File: src/rtl/lsu_rmw_pkg.sv
`default_nettype none
// lsu_rmw_pkg -- funct3 codes, FSM encoding and request-legality helpers for lsu_rmw. Rev 1.0
package lsu_rmw_pkg;

  localparam int XLEN = 32;

  typedef logic [2:0] funct3_t;
  typedef logic [1:0] lane_t;

  localparam funct3_t F3_B  = 3'b000;
  localparam funct3_t F3_H  = 3'b001;
  localparam funct3_t F3_W  = 3'b010;
  localparam funct3_t F3_BU = 3'b100;
  localparam funct3_t F3_HU = 3'b101;

  localparam logic [1:0] S_IDLE   = 2'd0;
  localparam logic [1:0] S_ACCESS = 2'd1;
  localparam logic [1:0] S_WRITE  = 2'd2;
  localparam logic [1:0] S_RESP   = 2'd3;

  function automatic logic f3_legal(input logic store, input funct3_t f3);
    if (store) begin
      return (f3 == F3_B) || (f3 == F3_H) || (f3 == F3_W);
    end
    return (f3 == F3_B) || (f3 == F3_H) || (f3 == F3_W) ||
           (f3 == F3_BU) || (f3 == F3_HU);
  endfunction

  // Only meaningful for legal funct3 values.
  function automatic logic is_misaligned(input funct3_t f3, input lane_t lo);
    if (f3[1:0] == 2'b01) begin
      return lo[0];
    end
    if (f3[1:0] == 2'b10) begin
      return lo != 2'b00;
    end
    return 1'b0;
  endfunction

endpackage
`default_nettype wire

File: src/rtl/lsu_rmw_if.sv
`default_nettype none
// lsu_rmw_if -- request/response and data-memory signals of lsu_rmw. Rev 1.0
interface lsu_rmw_if #(parameter int WIDTH = 32);
  logic             req_valid;
  logic             req_ready;
  logic             req_store;
  logic [2:0]       req_funct3;
  logic [WIDTH-1:0] req_addr;
  logic [WIDTH-1:0] req_wdata;
  logic             resp_valid;
  logic [WIDTH-1:0] resp_rdata;
  logic             resp_err;
  logic [WIDTH-1:0] mem_addr;
  logic [WIDTH-1:0] mem_wdata;
  logic             mem_we;
  logic [WIDTH-1:0] mem_rdata;

  modport master (
    output req_valid, req_store, req_funct3, req_addr, req_wdata, mem_rdata,
    input  req_ready, resp_valid, resp_rdata, resp_err, mem_addr, mem_wdata, mem_we
  );

  modport slave (
    input  req_valid, req_store, req_funct3, req_addr, req_wdata, mem_rdata,
    output req_ready, resp_valid, resp_rdata, resp_err, mem_addr, mem_wdata, mem_we
  );
endinterface
`default_nettype wire

File: src/rtl/lsu_rmw_align.sv
`default_nettype none
// lsu_rmw_align -- combinational load lane extract/extend and sub-word store merge. Rev 1.0
module lsu_rmw_align
  import lsu_rmw_pkg::*;
(
  input  funct3_t         i_funct3,
  input  lane_t           i_lane,
  input  logic [XLEN-1:0] i_word,
  input  logic [15:0]     i_wdata,
  output logic [XLEN-1:0] o_load,
  output logic [XLEN-1:0] o_merged
);

  logic [7:0]  w_byte;
  logic [15:0] w_half;

  always_comb begin
    w_byte = i_word[7:0];
    case (i_lane)
      2'd1:    w_byte = i_word[15:8];
      2'd2:    w_byte = i_word[23:16];
      2'd3:    w_byte = i_word[31:24];
      default: w_byte = i_word[7:0];
    endcase
    w_half = i_lane[1] ? i_word[31:16] : i_word[15:0];
  end

  always_comb begin
    o_load = i_word;
    case (i_funct3)
      F3_B:    o_load = {{24{w_byte[7]}}, w_byte};
      F3_BU:   o_load = {24'd0, w_byte};
      F3_H:    o_load = {{16{w_half[15]}}, w_half};
      F3_HU:   o_load = {16'd0, w_half};
      default: o_load = i_word;
    endcase
  end

  always_comb begin
    o_merged = i_word;
    if (i_funct3[1:0] == 2'b00) begin
      case (i_lane)
        2'd0:    o_merged[7:0]   = i_wdata[7:0];
        2'd1:    o_merged[15:8]  = i_wdata[7:0];
        2'd2:    o_merged[23:16] = i_wdata[7:0];
        default: o_merged[31:24] = i_wdata[7:0];
      endcase
    end else if (i_funct3[1:0] == 2'b01) begin
      if (i_lane[1]) begin
        o_merged[31:16] = i_wdata;
      end else begin
        o_merged[15:0] = i_wdata;
      end
    end
  end

endmodule
`default_nettype wire

File: src/rtl/lsu_rmw.sv
`default_nettype none
// lsu_rmw -- byte/half/word LSU with read-modify-write for sub-word stores.
// Optional build macro LSU_PERF_CNT_EN adds perf_loads/perf_stores counters. Rev 1.0
module lsu_rmw
  import lsu_rmw_pkg::*;
#(
  parameter int WIDTH           = 32,
  parameter bit ERR_ON_MISALIGN = 1'b1
) (
  input  logic      clk,
  input  logic      rst,
  lsu_rmw_if.slave  bus
`ifdef LSU_PERF_CNT_EN
  ,
  output logic [31:0] perf_loads,
  output logic [31:0] perf_stores
`endif
);

  logic [1:0]       r_state;
  funct3_t          r_f3;
  lane_t            r_lane;
  logic             r_store;
  logic             r_err;
  logic [15:0]      r_wdata;
  logic [WIDTH-1:0] r_rdata;
  logic [WIDTH-1:0] r_mem_addr;
  logic [WIDTH-1:0] r_mem_wdata;

  logic             w_err;
  lane_t            w_lane;
  logic             w_word_store;
  logic [WIDTH-1:0] w_load;
  logic [WIDTH-1:0] w_merged;

  always_comb begin
    w_err = !f3_legal(bus.req_store, bus.req_funct3) ||
            (ERR_ON_MISALIGN && is_misaligned(bus.req_funct3, bus.req_addr[1:0]));
    // Clearing the low bits is a no-op for aligned requests, so it serves both modes.
    w_lane = bus.req_addr[1:0];
    if (bus.req_funct3[1]) begin
      w_lane = 2'b00;
    end else if (bus.req_funct3[0]) begin
      w_lane[0] = 1'b0;
    end
  end

  assign w_word_store = r_store && (r_f3 == F3_W);

  lsu_rmw_align u_align (
    .i_funct3 (r_f3),
    .i_lane   (r_lane),
    .i_word   (bus.mem_rdata),
    .i_wdata  (r_wdata),
    .o_load   (w_load),
    .o_merged (w_merged)
  );

  always_ff @(posedge clk) begin
    if (rst) begin
      r_state     <= S_IDLE;
      r_f3        <= F3_B;
      r_lane      <= 2'b00;
      r_store     <= 1'b0;
      r_err       <= 1'b0;
      r_wdata     <= '0;
      r_rdata     <= '0;
      r_mem_addr  <= '0;
      r_mem_wdata <= '0;
    end else begin
      case (r_state)
        S_IDLE: begin
          if (bus.req_valid) begin
            r_f3    <= bus.req_funct3;
            r_lane  <= w_lane;
            r_store <= bus.req_store;
            r_wdata <= bus.req_wdata[15:0];
            r_err   <= w_err;
            r_rdata <= '0;
            if (w_err) begin
              r_state <= S_RESP;
            end else begin
              r_mem_addr <= {bus.req_addr[WIDTH-1:2], 2'b00};
              if (bus.req_store && (bus.req_funct3 == F3_W)) begin
                r_mem_wdata <= bus.req_wdata;
              end
              r_state <= S_ACCESS;
            end
          end
        end
        S_ACCESS: begin
          if (!r_store) begin
            r_rdata <= w_load;
            r_state <= S_RESP;
          end else if (w_word_store) begin
            r_state <= S_RESP;
          end else begin
            r_mem_wdata <= w_merged;
            r_state     <= S_WRITE;
          end
        end
        S_WRITE: r_state <= S_RESP;
        S_RESP:  r_state <= S_IDLE;
        default: r_state <= S_IDLE;
      endcase
    end
  end

`ifdef LSU_PERF_CNT_EN
  always_ff @(posedge clk) begin
    if (rst) begin
      perf_loads  <= '0;
      perf_stores <= '0;
    end else if ((r_state == S_RESP) && !r_err) begin
      if (r_store) begin
        perf_stores <= perf_stores + 32'd1;
      end else begin
        perf_loads <= perf_loads + 32'd1;
      end
    end
  end
`endif

  assign bus.req_ready  = (r_state == S_IDLE);
  assign bus.resp_valid = (r_state == S_RESP);
  assign bus.resp_rdata = r_rdata;
  assign bus.resp_err   = r_err;
  assign bus.mem_addr   = r_mem_addr;
  assign bus.mem_wdata  = r_mem_wdata;
  // Gating by rst keeps the reset edge from committing a pending write.
  assign bus.mem_we     = (((r_state == S_ACCESS) && w_word_store) || (r_state == S_WRITE)) && !rst;

endmodule
`default_nettype wire

File: src/flat_wrapper.sv
// flat-port wrapper written by rule: the top's interface ports become plain ports
module lsu_rmw_flat import lsu_rmw_pkg::*;
#(
  parameter int WIDTH           = 32,
  parameter bit ERR_ON_MISALIGN = 1'b1
)
  (clk, rst, bus_req_valid, bus_req_store, bus_req_funct3, bus_req_addr, bus_req_wdata, bus_mem_rdata, bus_req_ready, bus_resp_valid, bus_resp_rdata, bus_resp_err, bus_mem_addr, bus_mem_wdata, bus_mem_we);
  lsu_rmw_if #(.WIDTH(WIDTH)) bus_i ();
  input  logic clk;
  input  logic rst;
  input wire logic [$bits(bus_i.req_valid)-1:0] bus_req_valid;
  input wire logic [$bits(bus_i.req_store)-1:0] bus_req_store;
  input wire logic [$bits(bus_i.req_funct3)-1:0] bus_req_funct3;
  input wire logic [$bits(bus_i.req_addr)-1:0] bus_req_addr;
  input wire logic [$bits(bus_i.req_wdata)-1:0] bus_req_wdata;
  input wire logic [$bits(bus_i.mem_rdata)-1:0] bus_mem_rdata;
  output wire logic [$bits(bus_i.req_ready)-1:0] bus_req_ready;
  output wire logic [$bits(bus_i.resp_valid)-1:0] bus_resp_valid;
  output wire logic [$bits(bus_i.resp_rdata)-1:0] bus_resp_rdata;
  output wire logic [$bits(bus_i.resp_err)-1:0] bus_resp_err;
  output wire logic [$bits(bus_i.mem_addr)-1:0] bus_mem_addr;
  output wire logic [$bits(bus_i.mem_wdata)-1:0] bus_mem_wdata;
  output wire logic [$bits(bus_i.mem_we)-1:0] bus_mem_we;
  assign bus_i.req_valid = bus_req_valid;
  assign bus_i.req_store = bus_req_store;
  assign bus_i.req_funct3 = bus_req_funct3;
  assign bus_i.req_addr = bus_req_addr;
  assign bus_i.req_wdata = bus_req_wdata;
  assign bus_i.mem_rdata = bus_mem_rdata;
  assign bus_req_ready = bus_i.req_ready;
  assign bus_resp_valid = bus_i.resp_valid;
  assign bus_resp_rdata = bus_i.resp_rdata;
  assign bus_resp_err = bus_i.resp_err;
  assign bus_mem_addr = bus_i.mem_addr;
  assign bus_mem_wdata = bus_i.mem_wdata;
  assign bus_mem_we = bus_i.mem_we;
  lsu_rmw #(.WIDTH(WIDTH), .ERR_ON_MISALIGN(ERR_ON_MISALIGN)) u_core (.clk(clk), .rst(rst), .bus(bus_i));
endmodule
File: config.mk
export PLATFORM = ihp-sg13g2
export DESIGN_NAME = lsu_rmw_flat
export DESIGN_NICKNAME = d
export VERILOG_FILES = /design/src/rtl/lsu_rmw_pkg.sv /design/src/rtl/lsu_rmw_if.sv /design/src/rtl/lsu_rmw_align.sv /design/src/rtl/lsu_rmw.sv /design/src/flat_wrapper.sv
export SDC_FILE = /design/constraint.sdc
export NUM_CORES = 1
export LEC_CHECK = 0
export BUFFER_PORTS_ARGS = -buffer_cell sg13g2_buf_2
export CORE_MARGIN = 24
export CORE_UTILIZATION = 49
export CTS_BUF_LIST = sg13g2_buf_2
export CTS_CLUSTER_SIZE = 4
export DETAILED_ROUTE_END_ITERATION = 6
export PLACE_DENSITY = 0.86
export SETUP_SLACK_MARGIN = 0.5
export SLEW_MARGIN = 0
export SYNTH_ARGS = -nofsm -noshare
export SYNTH_HDL_FRONTEND = slang
export SYNTH_SLANG_ARGS = --single-unit
File: constraint.sdc
create_clock -name clk -period 1 [get_ports clk]
set_input_delay 0.1 -clock clk [delete_from_list [all_inputs] [get_ports clk]]
set_output_delay 0.1 -clock clk [all_outputs]
set_load 0.01 [all_outputs]
==> impl_metrics.yaml, run 1 <==
setup_path:
  startpoint_type: "register"
  end_kind: "register"
  timing.rr.end: "u_core.bus.mem_wdata[9]$_SDFFE_PP0P_"
  crit_buf_inv: 3
  cp_slowest_stage_delay_ns: 0.22
  crit_path_max_fanout: 8
  path_cells: "nand3b_1 > buf_1 > a21oi_1 > or2_1 > buf_8 > buf_16 > o21ai_1 > a21oi_1"
  path_delay_family: "compound AO/OA/AOI/OAI gates"
  arrival_ns: 1.80
  ff2ff_path_depth: 8
  cpMostUsedCell: "a21oi_1"
  reg2reg_slack_ns: -0.48
  cp.required_ns: 1.33
  crit_slowest_cell: "dfrbpq_1"
  critPathKind: "register to register"
  r2r_start: "u_core.r_store$_SDFFE_PP0P_"
clock_tree:
  cts.clk_slew.worst_paths_ns: 0.08
  cts_htree_levels: 5
  cts_sinks: 119
  clkLatencyLatePin_ns: 0.49
  cts_buffers: 49
  cts_buffer_depth: 3
  cts-root-buf: "buf_2"
  cts_tree: "done"
pwr:
  irDropWorstVdd_v: 0.01706
  p_leak_nw: 413.9
  p_per_area_nw_per_um2: 581.4
sta:
  finalCriticalPeriod_ns: 1.475
  final.setup.worst_slack_ns: -0.4751
  fin_crit_sh: 1.475
  whs_ns: -0.03252
  hold_viol: 1
  fmax_mhz: 677.9
  drv_slew: 0
  drv_fanout: 1
  worst_pin_slew_ns: 0.2785
  fin_skew_ns: 0.04005
  setup-tns-final_ns: -36.15
  grt_setup_unrepaired: "true"
  finalSetupViolations: 121
  relSlewSlack: 0.8889
yosys:
  synth.avg_cell_area_um2: 15.91
  synth_seq_cells: 119
  yosysTopAreaCellShare: 0.4834
  synthDistinctLibCells: 35
  yosys_warnings: 1
  yosysTopAreaCell: "dfrbpq_1"
  synth.cell_area_um2: 12060
  synth_cells: 758
  ys_seq_area_frac: 0.4834
  ys_top_cells_by_area: "dfrbpq_1 48%, nand2_1 9.6%, a21oi_1 7.9%"
finish:
  final_cell_mix: "238 x buf_1, 222 x buf_2, 119 x tiehi"
  area_delta_synth_final_pct: 80.76
  drive_gt1_frac: 0.4092
  fin_nets: 1610
  num_antenna_cells: 0
  post-route-util: 0.9214
  layout_commonest_cell: "buf_1"
route:
  wl_per_cell_um: 41.55
  drtPass1Iterations: 7
  wl_mm: 62.95
  routed_via_density: 6.943
  ant_nets: 0
  vias: 10519
  drc: 0
  dr.first_iter.drc_count: 1570
die:
  tap_cells: 0
  fp.dieH_um: 204.9
  pin_count: 203
  die_w_um: 204.9
  start_util: 0.5097
  placementRows: 40
  core_um2: 23660
  die-area_um2: 41980
place:
  io_buffers: 200
  dp_hpwl_mm: 28.34
  gp_congestion: 0.5860
global_routing:
  grt.total_usage: 0.1588
  grt_overflow_total: 0
  grt_pass1_wl_mm: 72.68
  grt_pass1_vias: 8922
  grt_max_degree: 17
  grt_antenna_before_repair: 0
min_path:
  hold_depth: 4
  whs_endpoint: "u_core.r_lane[0]$_SDFFE_PP0P_"
  worstHoldStart: "bus_req_addr[0]"
  hold_path_class: "input port to register"
status:
  status: "complete, but fails checks"
  violations: "negative hold slack, max-fanout violations, negative setup slack"
run:
  maxCapViolations: 0
[tightest hold or removal path, delay by kind of cell]
kind / cells / cell delay [ns]
AO/OA/AOI/OAI: 1 / 0.07
buffers and inverters: 2 / 0.16
AND/OR/NAND/NOR: 1 / 0.07
[timing repair]
action / in CTS / in global routing
gates resized for setup: 194 / 164
hold buffers: 89 / 21
setup endpoints to repair: 217 / 217
pin swaps: 57 / 85
setup buffers: 113 / 64
hold endpoints to repair: 110 / 28
[how the worst max path moves through the flow]
stage               cells past startpoint  slack, ns                                     to                          start
floorplan                               9      -0.09  u_core.bus.mem_wdata[20]$_SDFFE_PP0P_  u_core.r_lane[1]$_SDFFE_PP0P_
global placement                        8      -0.14  u_core.bus.mem_wdata[31]$_SDFFE_PP0P_              bus_req_funct3[2]
detailed placement                      7      -0.17  u_core.bus.mem_wdata[22]$_SDFFE_PP0P_              bus_req_funct3[2]
CTS                                     6      -0.21                             bus_mem_we    u_core.r_f3[1]$_SDFFE_PP0P_
global route                            5      -0.50                             bus_mem_we    u_core.r_store$_SDFFE_PP0P_
finish                                  8      -0.48   u_core.bus.mem_wdata[9]$_SDFFE_PP0P_    u_core.r_store$_SDFFE_PP0P_
[routing by layer]
layer / vias to the layer above / track usage / wire, µm
Metal1: 4096 / - / -
Metal2: 4968 / 0.4161 / 27490
Metal3: 1366 / 0.2111 / 22490
Metal4: 89 / 0.03526 / 12520
Metal5: - / 0 / 443
[metrics by stage]
stage | power (mW) | worst slack, ns | std cells | hold WS, ns | area [µm²]
2_1_floorplan | 7.945 | -0.08946 | 877 | 0.2018 | 13390
3_3_place_gp | 8.536 | -0.1432 | 1169 | 0.2753 | 15620
3_5_place_dp | 8.578 | -0.1713 | 1169 | 0.2774 | 15620
4_1_cts | 11.44 | -0.2127 | 1430 | -0.03991 | 19830
5_1_grt | 12.89 | -0.5049 | 1515 | -0.08567 | 21800
6_report | 12.68 | -0.4751 | 1515 | -0.03252 | 21800
[power breakdown]
group / switching [mW] / internal, mW
Sequential: 0.165 / 6.75
Clock: 1.71 / 1.02
Combinational: 1.51 / 1.53
Total: 3.38 / 9.30
[synth_stat cells, drive strengths merged]
library cell / count
or2: 4
nand2: 161
tiehi: 1
tielo: 1
a22oi: 34
mux2: 19
nand3: 17
a21oi: 106
buf: 72
a221oi: 21
dfrbpq: 119
inv: 10
nor2b: 20
dlygate4sd2: 1
o21ai: 72
and4: 1
nor4: 1
or4: 1
and2: 17
nand2b: 6
nand3b: 5
or3: 2
nor3: 11
nor2: 39
a21o: 17
[logic make-up after synthesis]
logic type,Yosys count,share of synthesized area
other,2,0.001204
AO/OA/AOI/OAI,250,0.2081
multiplexers,19,0.02889
buffers and inverters,83,0.08712
flip-flops,119,0.4834
AND/OR/NAND/NOR,285,0.1912
[flip-flops by register name, indices dropped and copies added (netlist names), 2 cells and up]
signal and count:
u_core.bus.mem_wdata 32, u_core.r_lane 2, u_core.r_state 2, u_core.r_wdata 16, u_core.bus.mem_addr 30, u_core.bus.resp_rdata 32, u_core.r_f3 3
[layout make-up]
class	instances	area (µm²)
tie	121	878.2
sequential	119	5953
multi-input combinational	554	5955
clock buffer	50	453.6
fill	481	1860
clock inverter	9	48.99
timing repair buffer	652	8455
inverter	10	56.25
Power figures use the tool's default switching activity.
==> run 2: changes to the inputs <==
CELL_PAD_IN_SITES_DETAIL_PLACEMENT = 1   (was default)
CELL_PAD_IN_SITES_GLOBAL_PLACEMENT = 2   (was default)
CORE_UTILIZATION = 31   (was 49)
==> run 2 against run 1 <==
The run ends with max-fanout violations, negative setup slack unresolved. Power decreased by 3.1%. Wire length decreased by 20%. Fmax increased by 11%. Worst hold slack improved by 0.047 ns. Non-clock buffer count decreased by 31. Worst setup slack improved by 0.15 ns. Register-to-register slack improved by 0.15 ns. Die area increased by 43%. Critical endpoint is now u_core.bus.mem_wdata[17]$_SDFFE_PP0P_. Largest cell class unchanged.
==> impl_metrics.yaml, run 2 (synthesis results as in run 1) <==
clock_tree:
  cts-root-buf: "buf_2"
  cts_tree: "done"
  cts.clk_slew.worst_paths_ns: 0.06
  clkLatencyLatePin_ns: 0.46
  cts_sinks: 119
  cts_htree_levels: 5
  cts_buffer_depth: 3
  cts_buffers: 49
die:
  start_util: 0.3179
  tap_cells: 0
  core_um2: 37940
  die-area_um2: 60140
  placementRows: 51
  fp.dieH_um: 245.2
  pin_count: 203
  die_w_um: 245.2
sta:
  fin_skew_ns: 0.02836
  grt_setup_unrepaired: "true"
  finalCriticalPeriod_ns: 1.329
  hold_viol: 0
  final.setup.worst_slack_ns: -0.3292
  fmax_mhz: 752.3
  relSlewSlack: 0.8758
  finalSetupViolations: 120
  drv_slew: 0
  fin_crit_sh: 1.329
  whs_ns: 0.01488
  drv_fanout: 1
  worst_pin_slew_ns: 0.3114
status:
  status: "complete, but fails checks"
  violations: "max-fanout violations, negative setup slack"
run:
  maxCapViolations: 0
pwr:
  p_per_area_nw_per_um2: 562.5
  p_int_mw: 9.376
  p_comb_frac: 0.236
  p_total_mw: 12.29
  switchingPower_mw: 2.910
  p_leak_nw: 1078
  clock_power_share: 0.201
  irDropWorstVdd_v: 0.01725
  sw_frac_of_total: 0.2368
  seq_power_share: 0.563
global_routing:
  grt_max_degree: 17
  grt_overflow_total: 0
  grt_pass1_wl_mm: 67.19
  grt_pass1_vias: 8499
  grt.total_usage: 0.09900
  grt_antenna_before_repair: 0
route:
  routed_via_density: 5.650
  ant_nets: 0
  wl_mm: 50.58
  vias: 8384
  wl_metal3_mm: 20.11
  dr_wl_metal4_mm: 2.238
  wirelength_metal2_mm: 28.19
  dr.first_iter.drc_count: 546
  drc: 0
  drtPass1Iterations: 4
  wl_per_cell_um: 34.08
setup_path:
  reg2reg_slack_ns: -0.33
  critPathKind: "register to register"
  cp.required_ns: 1.31
  crit_path_max_fanout: 8
  end_kind: "register"
  startpoint_type: "register"
  arrival_ns: 1.64
place:
  dp_hpwl_mm: 31.97
  io_buffers: 200
  gp_congestion: 0.5551
finish:
  num_antenna_cells: 0
  fin_nets: 1579
  drive_gt1_frac: 0.4353
  area_delta_synth_final_pct: 81.13
  layout_commonest_cell: "buf_2"
  final_cell_mix: "212 x buf_2, 210 x buf_1, 123 x buf_8"
min_path:
  hold_path_class: "input port to register"
==> run 2: cell count changes in the layout (fill, tap and decap cells not counted), sizes merged <==
cell         delta
dlygate4sd3     -9
buf            -22
==> run 2: per-stage QoR <==
step           setup WS [ns]  cells  utilization  instance area (µm²)  TNS [ns]
2_1_floorplan       -0.08946    877            -                13390    -1.868
3_3_place_gp         -0.1846   1169       0.4141                15710    -10.95
3_5_place_dp         -0.2291   1169       0.4141                15710    -13.60
4_1_cts              -0.2740   1423       0.5392                20460    -16.37
5_1_grt              -0.4275   1484       0.5758                21850    -36.29
6_report             -0.3292   1484       0.5758                21850    -29.30
==> run 2: layer usage <==
metal   track usage  part of all wire
Metal5            0           0.00077
Metal4     0.003187             0.044
Metal3       0.1474              0.40
Metal2       0.2572              0.56
==> run 2: final timing paths <==
check	from	to	cells after the start
setup / recovery	u_core.r_state[0]$_SDFFE_PP0P_	u_core.bus.mem_wdata[17]$_SDFFE_PP0P_	8
hold / removal	bus_mem_rdata[9]	u_core.bus.resp_rdata[9]$_SDFFE_PP0P_	3
setup reg to reg	u_core.r_state[0]$_SDFFE_PP0P_	u_core.bus.mem_wdata[17]$_SDFFE_PP0P_	8
hold reg to reg	u_core.r_wdata[9]$_SDFFE_PP0P_	u_core.r_wdata[9]$_SDFFE_PP0P_	2
==> run 2: critical path, cell delays in order, from the launching register on <==
cell and delay [ns]:
dfrbpq_2 0.20, buf_8 0.08, buf_8 0.07, nor2_2 0.08, and4_2 0.23, buf_1 0.08, or2_2 0.13, nand2_2 0.16
o21ai_1 0.16
==> run 2: cell type report <==
class	instances	area [µm²]
Clock inverter	9	48.99
Timing Repair Buffer	621	8432
Clock buffer	50	453.6
Sequential cell	119	5966
Multi-Input combinational cell	554	6013
Inverter	10	54.43
Tie cell	121	878.2
Fill cell	2488	16090
==> run 2: power by group through the flow <==
| stage | clock network (mW) | logic, mW | registers, mW |
|---|---|---|---|
| 2_1_floorplan | 0 | 0.990 | 6.96 |
| 3_3_place_gp | 0 | 1.67 | 6.95 |
| 3_5_place_dp | 0 | 1.69 | 6.96 |
| 4_1_cts | 2.38 | 2.49 | 6.90 |
| 5_1_grt | 2.76 | 3.07 | 6.92 |
| 6_report | 2.48 | 2.89 | 6.92 |
==> run 2: what timing repair did <==
action | in CTS | in global routing
endpoints found under the hold margin | 109 | 16
pin swaps | 112 | 64
gates cloned | 0 | 0
resized for setup | 273 | 117
hold buffers | 95 | 6
endpoints found under the setup margin | 217 | 217
setup buffers | 100 | 55
==> run 3: changes to the inputs <==
--- a/config.mk
+++ b/config.mk
@@ -16,2 +16,3 @@
 export PLACE_DENSITY = 0.86
+export REMOVE_ABC_BUFFERS = 1
 export SETUP_SLACK_MARGIN = 0.5
--- a/constraint.sdc
+++ b/constraint.sdc
@@ -3,2 +3,2 @@
 set_output_delay 0.1 -clock clk [all_outputs]
-set_load 0.01 [all_outputs]
+set_load 0.02 [all_outputs]
==> run 3 against run 2 <==
The flow still finishes with violations (max-fanout violations, negative setup slack). Fmax is 2.0% higher. Wire length down 1.2%. Critical endpoint is now u_core.bus.resp_rdata[11]$_SDFFE_PP0P_. Non-clock buffer count shrank 14.
==> impl_metrics.yaml, run 3 (synthesis results as in run 1) <==
route:
  routed_via_density: 5.565
  vias: 8175
  wl_metal3_mm: 20.11
  drc: 0
  ant_nets: 0
  wl_mm: 49.96
  drtPass1Iterations: 5
  wirelength_metal2_mm: 28.31
  dr_wl_metal4_mm: 1.474
  dr.first_iter.drc_count: 560
  wl_per_cell_um: 34.01
die:
  die-area_um2: 60140
  core_um2: 37940
  pin_count: 203
  die_w_um: 245.2
  placementRows: 51
  start_util: 0.3179
  fp.dieH_um: 245.2
  tap_cells: 0
run:
  maxCapViolations: 0
finish:
  final_cell_count_no_fill: 1469
  design_area_um2: 22300
  area_delta_synth_final_pct: 84.91
  seq_area_um2: 6013
  multi_input_area_um2: 5944
  fillers: 2450
  num_antenna_cells: 0
  final_cell_mix: "185 x buf_1, 180 x buf_2, 145 x buf_8"
  fin_nets: 1565
  layout_commonest_cell: "buf_1"
  drive_gt1_frac: 0.4445
clock_tree:
  clkLatencyLatePin_ns: 0.46
  cts.clk_slew.worst_paths_ns: 0.06
  cts-root-buf: "buf_2"
  cts_buffers: 49
  cts_tree: "done"
  cts_htree_levels: 5
  cts_sinks: 119
  cts_buffer_depth: 3
pwr:
  irDropWorstVdd_v: 0.01193
  p_per_area_nw_per_um2: 558.8
  p_leak_nw: 1067
setup_path:
  cp.required_ns: 1.31
  startpoint_type: "register"
  reg2reg_slack_ns: -0.30
  timing.rr.end: "u_core.bus.resp_rdata[11]$_SDFFE_PP0P_"
  r2r_start: "u_core.r_f3[0]$_SDFFE_PP0P_"
  critPathKind: "register to register"
  arrival_ns: 1.61
  ff2ff_path_depth: 9
  end_kind: "register"
  crit_path_max_fanout: 5
place:
  gp_congestion: 0.5742
  io_buffers: 200
  dp_hpwl_mm: 31.06
  dp_cells: 1165
  place_area_um2: 15430
status:
  status: "complete, but fails checks"
  violations: "max-fanout violations, negative setup slack"
sta:
  fmax_mhz: 767.1
  relSlewSlack: 0.8911
  fin_skew_ns: 0.02212
  grt_setup_unrepaired: "true"
  fin_crit_sh: 1.304
  worst_pin_slew_ns: 0.2732
  hold_viol: 0
  drv_slew: 0
  finalSetupViolations: 121
  final.setup.worst_slack_ns: -0.3036
  drv_fanout: 1
  finalCriticalPeriod_ns: 1.304
min_path:
  hold_path_class: "input port to register"
  whs_endpoint: "u_core.r_lane[0]$_SDFFE_PP0P_"
  hold_depth: 5
  worstHoldStart: "bus_req_funct3[1]"
global_routing:
  grt.total_usage: 0.1014
  grt_max_degree: 17
  grt_pass1_vias: 8390
  grt_pass1_wl_mm: 68.62
  grt_overflow_total: 0
  grt_antenna_before_repair: 0
-- run 3: cell types whose count changed in the layout (fill, tap and decap cells not counted), sizes merged --
cell,delta
dlygate4sd3,+9
buf,-24
-- run 3: what timing repair did --
action,in CTS,in global routing
setup buffers,89,47
gates resized for setup,428,74
pin swaps,140,59
hold buffers,97,13
cloned,0,0
endpoints found under the hold margin,114,21
endpoints found under the setup margin,217,217
-- run 3: power by group --
part           total (mW)  internal, mW  switching, mW
Sequential           6.94          6.78          0.158
Combinational        3.07          1.71           1.36
Clock                2.45         0.991           1.46
-- run 3: worst max path at each step --
stage | end | from
global route | bus_mem_we | u_core.r_f3[2]$_SDFFE_PP0P_
CTS | bus_mem_we | u_core.r_f3[0]$_SDFFE_PP0P_
finish | u_core.bus.resp_rdata[11]$_SDFFE_PP0P_ | u_core.r_f3[0]$_SDFFE_PP0P_
global placement | u_core.bus.mem_wdata[14]$_SDFFE_PP0P_ | bus_req_funct3[2]
floorplan | u_core.bus.mem_wdata[0]$_SDFFE_PP0P_ | u_core.r_f3[0]$_SDFFE_PP0P_
detailed placement | u_core.bus.mem_wdata[14]$_SDFFE_PP0P_ | bus_req_funct3[2]
-- run 3: layout make-up --
cell class,instances,area share
clock buffer,49,0.01993
multi-input combinational,554,0.2665
tie,121,0.03938
sequential,119,0.2696
clock inverter,9,0.002197
timing repair buffer,607,0.3999
inverter,10,0.002441
-- run 3: metrics by stage --
step                      power (mW)  setup WS, ns  hold WS, ns  utilization  TNS [ns]
after global placement         8.644       -0.2327       0.2714       0.4067    -11.72
after floorplan                7.675       -0.8463       0.1527            -    -56.01
after global routing           12.90       -0.3798     -0.04422       0.5878    -29.56
final                          12.46       -0.3036     0.002513       0.5878    -23.10
after detailed placement       8.671       -0.2649       0.2755       0.4067    -14.72
after CTS                      12.10       -0.2653     -0.03380       0.5616    -14.29
-- run 3: critical path, stage by stage, from the launching register on --
cell	delay [ns]
dfrbpq_2	0.20
buf_1	0.09
buf_8	0.09
buf_8	0.08
nor3_2	0.10
and2_2	0.14
a21o_1	0.09
a21oi_2	0.12
buf_2	0.12
a221oi_1	0.16
-- run 3: metal layers --
metal	GRT usage	share of wire	vias to the layer above
Metal3	0.1504	0.40	209
Metal5	0	0.0012	-
Metal4	0.001487	0.030	7
Metal1	-	-	4017
Metal2	0.2662	0.57	3942
